File: config.mk
export PLATFORM = ihp-sg13g2
export DESIGN_NAME = axi_lite_slave_regs
export DESIGN_NICKNAME = d
export VERILOG_FILES = /design/src/rtl/axi_lite_slave_regs.sv
export SDC_FILE = /design/constraint.sdc
export NUM_CORES = 1
export LEC_CHECK = 0
export ABC_AREA = 0
export BUFFER_PORTS_ARGS = -buffer_cell sg13g2_buf_2
export CORE_ASPECT_RATIO = 1.1
export CORE_MARGIN = 25
export CORE_UTILIZATION = 32
export CTS_BUF_LIST = sg13g2_buf_4
export DETAILED_ROUTE_END_ITERATION = 12
export MAX_ROUTING_LAYER = Metal4
export PLACE_DENSITY = 0.65
export RECOVER_POWER = 100
export SYNTH_ARGS = -nofsm -noshare
export SYNTH_HDL_FRONTEND = slang
export SYNTH_SLANG_ARGS = --single-unit
File: constraint.sdc
create_clock -name clk -period 2.2 [get_ports clk]
set_input_delay 0 -clock clk [delete_from_list [all_inputs] [get_ports clk]]
set_output_delay 0 -clock clk [all_outputs]
set_load 0.05 [all_outputs]
File: src/rtl/axi_lite_slave_regs.sv
// AXI4-Lite register slave: NREG 32-bit registers with per-register write/read strobes.
// Optional macro AXI_SLAVE_PROT_EN rejects unprivileged (prot[0]=0) accesses with SLVERR.
module axi_lite_slave_regs #(
  parameter int unsigned AXI_DATAW      = 32,
  parameter int unsigned AXI_ADDRW      = 4,
  parameter int unsigned AXI_DATAW_BYTE = AXI_DATAW >> 3,
  parameter int unsigned NREG           = 4
) (
  input  logic                      clk,
  input  logic                      rst,
  input  logic [AXI_ADDRW-1:0]      awaddr,
  input  logic [2:0]                awprot,
  input  logic                      awvalid,
  output logic                      awready,
  input  logic [AXI_DATAW-1:0]      wdata,
  input  logic [AXI_DATAW_BYTE-1:0] wstrb,
  input  logic                      wvalid,
  output logic                      wready,
  output logic [1:0]                bresp,
  output logic                      bvalid,
  input  logic                      bready,
  input  logic [AXI_ADDRW-1:0]      araddr,
  input  logic [2:0]                arprot,
  input  logic                      arvalid,
  output logic                      arready,
  output logic [AXI_DATAW-1:0]      rdata,
  output logic [1:0]                rresp,
  output logic                      rvalid,
  input  logic                      rready,
  output logic [NREG*AXI_DATAW-1:0] reg_q,
  output logic [NREG-1:0]           wr_pulse,
  output logic [NREG-1:0]           rd_pulse
);

  localparam int unsigned IDXW        = AXI_ADDRW - 2;
  localparam logic [1:0]  RESP_OKAY   = 2'b00;
  localparam logic [1:0]  RESP_SLVERR = 2'b10;

  typedef enum logic { W_COLLECT, W_RESP } w_state_e;
  typedef enum logic { R_IDLE, R_RESP } r_state_e;

  w_state_e                  w_state_q, w_state_d;
  logic                      aw_have_q, aw_have_d;
  logic [IDXW-1:0]           aw_idx_q, aw_idx_d;
  logic                      aw_priv_q, aw_priv_d;
  logic                      w_have_q, w_have_d;
  logic [AXI_DATAW-1:0]      wdata_q, wdata_d;
  logic [AXI_DATAW_BYTE-1:0] wstrb_q, wstrb_d;
  logic                      awready_q, awready_d;
  logic                      wready_q, wready_d;
  logic                      bvalid_q, bvalid_d;
  logic [1:0]                bresp_q, bresp_d;
  logic [NREG*AXI_DATAW-1:0] regs_q, regs_d;
  logic [NREG-1:0]           wr_pulse_q, wr_pulse_d;

  r_state_e                  r_state_q, r_state_d;
  logic                      arready_q, arready_d;
  logic                      rvalid_q, rvalid_d;
  logic [AXI_DATAW-1:0]      rdata_q, rdata_d;
  logic [1:0]                rresp_q, rresp_d;
  logic [NREG-1:0]           rd_pulse_q, rd_pulse_d;

  logic                      aw_hs_c, w_hs_c, ar_hs_c;
  logic [IDXW-1:0]           aw_idx_c, ar_idx_c;
  logic [AXI_DATAW-1:0]      wdata_c;
  logic [AXI_DATAW_BYTE-1:0] wstrb_c;
  logic                      wr_prot_ok_c, rd_prot_ok_c, wr_ok_c, rd_ok_c;
  logic                      unused_bits;

  assign aw_hs_c  = awvalid && awready_q;
  assign w_hs_c   = wvalid && wready_q;
  assign ar_hs_c  = arvalid && arready_q;

  // Commit uses the beat arriving this edge when it is not already latched.
  assign aw_idx_c = aw_have_q ? aw_idx_q : awaddr[AXI_ADDRW-1:2];
  assign wdata_c  = w_have_q ? wdata_q : wdata;
  assign wstrb_c  = w_have_q ? wstrb_q : wstrb;
  assign ar_idx_c = araddr[AXI_ADDRW-1:2];

`ifdef AXI_SLAVE_PROT_EN
  assign wr_prot_ok_c = aw_have_q ? aw_priv_q : awprot[0];
  assign rd_prot_ok_c = arprot[0];
  assign unused_bits  = ^{awprot[2:1], arprot[2:1], awaddr[1:0], araddr[1:0]};
`else
  assign wr_prot_ok_c = 1'b1;
  assign rd_prot_ok_c = 1'b1;
  assign unused_bits  = ^{awprot, arprot, aw_priv_q, awaddr[1:0], araddr[1:0]};
`endif

  assign wr_ok_c = (32'(aw_idx_c) < NREG) && wr_prot_ok_c;
  assign rd_ok_c = (32'(ar_idx_c) < NREG) && rd_prot_ok_c;

  // Write path: collect AW and W independently, commit once both are present.
  always_comb begin
    w_state_d  = w_state_q;
    aw_have_d  = aw_have_q;
    aw_idx_d   = aw_idx_q;
    aw_priv_d  = aw_priv_q;
    w_have_d   = w_have_q;
    wdata_d    = wdata_q;
    wstrb_d    = wstrb_q;
    bvalid_d   = bvalid_q;
    bresp_d    = bresp_q;
    regs_d     = regs_q;
    wr_pulse_d = '0;
    case (w_state_q)
      W_COLLECT: begin
        if (aw_hs_c) begin
          aw_have_d = 1'b1;
          aw_idx_d  = awaddr[AXI_ADDRW-1:2];
          aw_priv_d = awprot[0];
        end
        if (w_hs_c) begin
          w_have_d = 1'b1;
          wdata_d  = wdata;
          wstrb_d  = wstrb;
        end
        if ((aw_have_q || aw_hs_c) && (w_have_q || w_hs_c)) begin
          w_state_d = W_RESP;
          bvalid_d  = 1'b1;
          bresp_d   = wr_ok_c ? RESP_OKAY : RESP_SLVERR;
          if (wr_ok_c) begin
            for (int unsigned i = 0; i < NREG; i++) begin
              if (32'(aw_idx_c) == i) begin
                wr_pulse_d[i +: 1] = 1'b1;
                for (int unsigned k = 0; k < AXI_DATAW_BYTE; k++) begin
                  if (wstrb_c[k +: 1] == 1'b1) begin
                    regs_d[i*AXI_DATAW + 8*k +: 8] = wdata_c[8*k +: 8];
                  end
                end
              end
            end
          end
        end
      end
      W_RESP: begin
        if (bready) begin
          w_state_d = W_COLLECT;
          bvalid_d  = 1'b0;
          aw_have_d = 1'b0;
          w_have_d  = 1'b0;
        end
      end
    endcase
    awready_d = (w_state_d == W_COLLECT) && !aw_have_d;
    wready_d  = (w_state_d == W_COLLECT) && !w_have_d;
  end

  // Read path: sample the register on AR acceptance, hold until R handshake.
  always_comb begin
    r_state_d  = r_state_q;
    rvalid_d   = rvalid_q;
    rdata_d    = rdata_q;
    rresp_d    = rresp_q;
    rd_pulse_d = '0;
    case (r_state_q)
      R_IDLE: begin
        if (ar_hs_c) begin
          r_state_d = R_RESP;
          rvalid_d  = 1'b1;
          rdata_d   = '0;
          rresp_d   = rd_ok_c ? RESP_OKAY : RESP_SLVERR;
          if (rd_ok_c) begin
            for (int unsigned i = 0; i < NREG; i++) begin
              if (32'(ar_idx_c) == i) begin
                rdata_d            = regs_q[i*AXI_DATAW +: AXI_DATAW];
                rd_pulse_d[i +: 1] = 1'b1;
              end
            end
          end
        end
      end
      R_RESP: begin
        if (rready) begin
          r_state_d = R_IDLE;
          rvalid_d  = 1'b0;
        end
      end
    endcase
    arready_d = (r_state_d == R_IDLE);
  end

  always_ff @(posedge clk or negedge rst) begin
    if (!rst) begin
      w_state_q  <= W_COLLECT;
      aw_have_q  <= 1'b0;
      aw_idx_q   <= '0;
      aw_priv_q  <= 1'b0;
      w_have_q   <= 1'b0;
      wdata_q    <= '0;
      wstrb_q    <= '0;
      awready_q  <= 1'b0;
      wready_q   <= 1'b0;
      bvalid_q   <= 1'b0;
      bresp_q    <= RESP_OKAY;
      regs_q     <= '0;
      wr_pulse_q <= '0;
      r_state_q  <= R_IDLE;
      arready_q  <= 1'b0;
      rvalid_q   <= 1'b0;
      rdata_q    <= '0;
      rresp_q    <= RESP_OKAY;
      rd_pulse_q <= '0;
    end else begin
      w_state_q  <= w_state_d;
      aw_have_q  <= aw_have_d;
      aw_idx_q   <= aw_idx_d;
      aw_priv_q  <= aw_priv_d;
      w_have_q   <= w_have_d;
      wdata_q    <= wdata_d;
      wstrb_q    <= wstrb_d;
      awready_q  <= awready_d;
      wready_q   <= wready_d;
      bvalid_q   <= bvalid_d;
      bresp_q    <= bresp_d;
      regs_q     <= regs_d;
      wr_pulse_q <= wr_pulse_d;
      r_state_q  <= r_state_d;
      arready_q  <= arready_d;
      rvalid_q   <= rvalid_d;
      rdata_q    <= rdata_d;
      rresp_q    <= rresp_d;
      rd_pulse_q <= rd_pulse_d;
    end
  end

  assign awready  = awready_q;
  assign wready   = wready_q;
  assign bvalid   = bvalid_q;
  assign bresp    = bresp_q;
  assign arready  = arready_q;
  assign rvalid   = rvalid_q;
  assign rdata    = rdata_q;
  assign rresp    = rresp_q;
  assign reg_q    = regs_q;
  assign wr_pulse = wr_pulse_q;
  assign rd_pulse = rd_pulse_q;

endmodule

==> reports/qor.csv <==
metric,value,unit
initial_core_util,32.70,%
hold_depth,3,
crit_chain,mux2_1 > nor2b_1 > nand3_1 > buf_1 > mux2_1,
first_iter_violations,304,
vias,5857,
synth-seq-area-share,61.53,%
cts_root_buffer,buf_4,
grt_max_degree,9,
routedWlPerCell,40.97,µm
area_growth,19.66,%
yosysTopAreaCellShare,61.53,%
fp-row-count,63,
critPathLaunchType,register,
finalPower,15.94,mW
yosysTopAreaCell,dfrbpq_1,
finalSetupViolations,0,
finalClockSkew,0.02496,ns
post-route-worst-setup-slack,0.5336,ns
clockBufferDepth,3,
maxSlewViolCount,0,
worst_pin_slew,0.4415,ns
drv_fanout,0,
syn_avg_cell_area,28.82,µm²
fin_tns_setup,0,ns
dr_wl_metal3,17580,µm
hold_class,in2reg,
fin_crit,1.666,ns
crit_arrival,1.94,ns
netlist_instances,594,
fin_nets,1001,
htree_num_levels,3,
rsz0062_at_grt,false,
finalHoldViolCount,0,
max_stage_delay,0.35,ns
clk_pin_slew,0.05,ns
worstSetupPathType,reg2reg,
post_cts_resized,0,
utilization,39.12,%
taps,0,
crit_required,2.47,ns
end_kind,register,
grt_pass1_vias,6599,
yosys_warnings,1,
antenna_found_initial,0,
vias_per_cell,6.038,
grt_use_metal4,0,%
synthDistinctLibCells,25,
slowest_stage,nand3_1,
die-area,79140,µm²
ant_nets,0,
grt_usage,9.038,%
finalCritPeriodShare,75.75,%
intPower,10.59,mW
dieWidth,270.5,µm
cts_tree,built,
drcViolationCount,0,
wl_metal4,217,µm
cts_hold_buf,44,
num_antenna_cells,0,
max-vdd-ir-drop,0.008141,V
switching_share,33.56,%
synth_seq_cells,215,
numClockSinks,215,
cts_setup_buffers,0,
overflow,0,
clk_latency,0.39,ns
cpMostUsedCell,mux2_1,
syn_area,17120,µm²
ioPinCount,234,
p_per_area,778.2,nW/µm²
relSlewSlack,82.39,%
max_freq,600.1,MHz
clkPwrFrac,11.6,%
power.share.sequential,52.7,%
pre_cts_slack,0.5543,ns
wl_metal2,21940,µm
p_comb_share,35.6,%
busiest_layer,Metal2,
crit_fanout,7,
ff2ff_path_depth,5,
firstDrtPassIters,4,
grtUsagemetal3,10.34,%
routed_wl,39740,µm
maxCapViolations,0,
die_y,292.6,µm
p_leak,2115,nW
grt_pass1_wl,56430,µm
drive_gt1_share,11.65,%
synth.area.top_cells,"dfrbpq_1, mux2_1, mux4_1, buf_4, buf_2",
p_sw,5.349,mW
gp_congestion,0.6870,
dp_hpwl,29820,µm
portBuffers,219,
cts_made_buffers,46,
core,52350,µm²
use_metal2,16.43,%
outcome,"finished, final reports clean",
[power groups by stage]
stage	combinational, mW	sequential, mW	clock, mW
4_1_cts	6.09	8.45	1.89
3_3_place_gp	6.01	8.48	0
3_5_place_dp	6.03	8.51	0
5_1_grt	6.06	8.58	2.07
2_1_floorplan	2.23	10.4	0
6_report	5.68	8.40	1.86
[flip-flops by register name (all words and copies together) (netlist names)]
name	cells
r_state_q	1
wready	1
rd_pulse	4
rdata	32
aw_have_q	1
wdata_q	32
reg_q	128
wr_pulse	4
wstrb_q	4
rvalid	1
arready	1
bvalid	1
w_have_q	1
aw_idx_q	2
awready	1
w_state_q	1
[worst max-delay path, delay by kind of cell, from the launching register on]
family                 cells  cell delay [ns]
and+or+nand+nor            2             0.63
DFF                        1             0.23
muxes                      2             0.43
buffers and inverters      1             0.25
[cells in the final DEF, fill, tap and decap left out]
master	synthesis	final
dfrbpq_1	215	215
a21o_1	2	2
mux4_1	32	32
inv_1	6	17
nand3b_1	1	1
buf_2	12	48
a22oi_1	1	1
tielo	1	4
buf_4	19	50
nor2_1	3	3
mux2_1	232	232
buf_1	13	252
nand3_1	8	8
nor4_2	1	1
nor2b_1	5	7
and3_1	2	2
nand4_1	1	1
inv_2	0	12
nand2b_1	5	5
dlygate4sd3_1	0	44
inv_4	0	2
and4_1	2	2
nor3_1	5	5
nand2_1	11	11
a21oi_1	8	8
o21ai_1	5	5
[kinds of logic (layout without fill, tap and decap cells)]
kind of cell           count (synthesis)  in the layout  synth area share, %
buffers and inverters                 52            425                3.265
multiplexers                         264            264                31.72
AND/OR/NAND/NOR                       46             46                2.544
other                                  1              4              0.04240
AO/OA/AOI/OAI                         16             16               0.9008
flip-flops                           215            215                61.53
[metrics by stage]
stage	instance area, µm²	std cells	hold slack, ns
global route	20480	970	0.008035
global placement	19240	852	0.1532
CTS	20840	970	0.01480
finish	20480	970	0.04051
floorplan	17140	597	0.07382
detailed placement	19240	852	0.1596
[cells in the mapped netlist (all sizes together)]
library cell  count
nand2b            5
a21oi             8
nor2              3
nand2            11
mux2            232
dfrbpq          215
nand3b            1
a22oi             1
and3              2
tielo             1
nor4              1
inv               6
mux4             32
buf              46
and4              2
nand4             1
nor3              5
a21o              2
o21ai             5
nor2b             7
nand3             8
[worst paths after layout]
| path | from | slack [ns] | endpoint |
|---|---|---|---|
| max | aw_have_q | 0.53 | reg_q[45] |
| min | araddr[2] | 0.04 | rd_pulse[0] |
| max reg2reg | aw_have_q | 0.53 | reg_q[45] |
| min reg2reg | rvalid | 0.29 | rvalid |
| max in group asynchronous | rst | 0.94 | wr_pulse[2] |
| min in group asynchronous | rst | 0.44 | rdata[11] |
[layout make-up]
type | instances | area, µm²
Clock buffer | 49 | 711.2
Timing Repair Buffer | 345 | 2997
Tie cell | 4 | 29.03
Fill cell | 3177 | 31870
Sequential cell | 215 | 10530
Inverter | 6 | 32.66
Clock inverter | 25 | 168.7
Multi-Input combinational cell | 326 | 6011
[layer usage]
layer   part of all wire (%)  vias up
Metal1                     -     3098
Metal2                    55     2734
Metal3                    44       25
Metal4                  0.55        0
Metal5                     0        -
(Power assumes the default switching activity.)
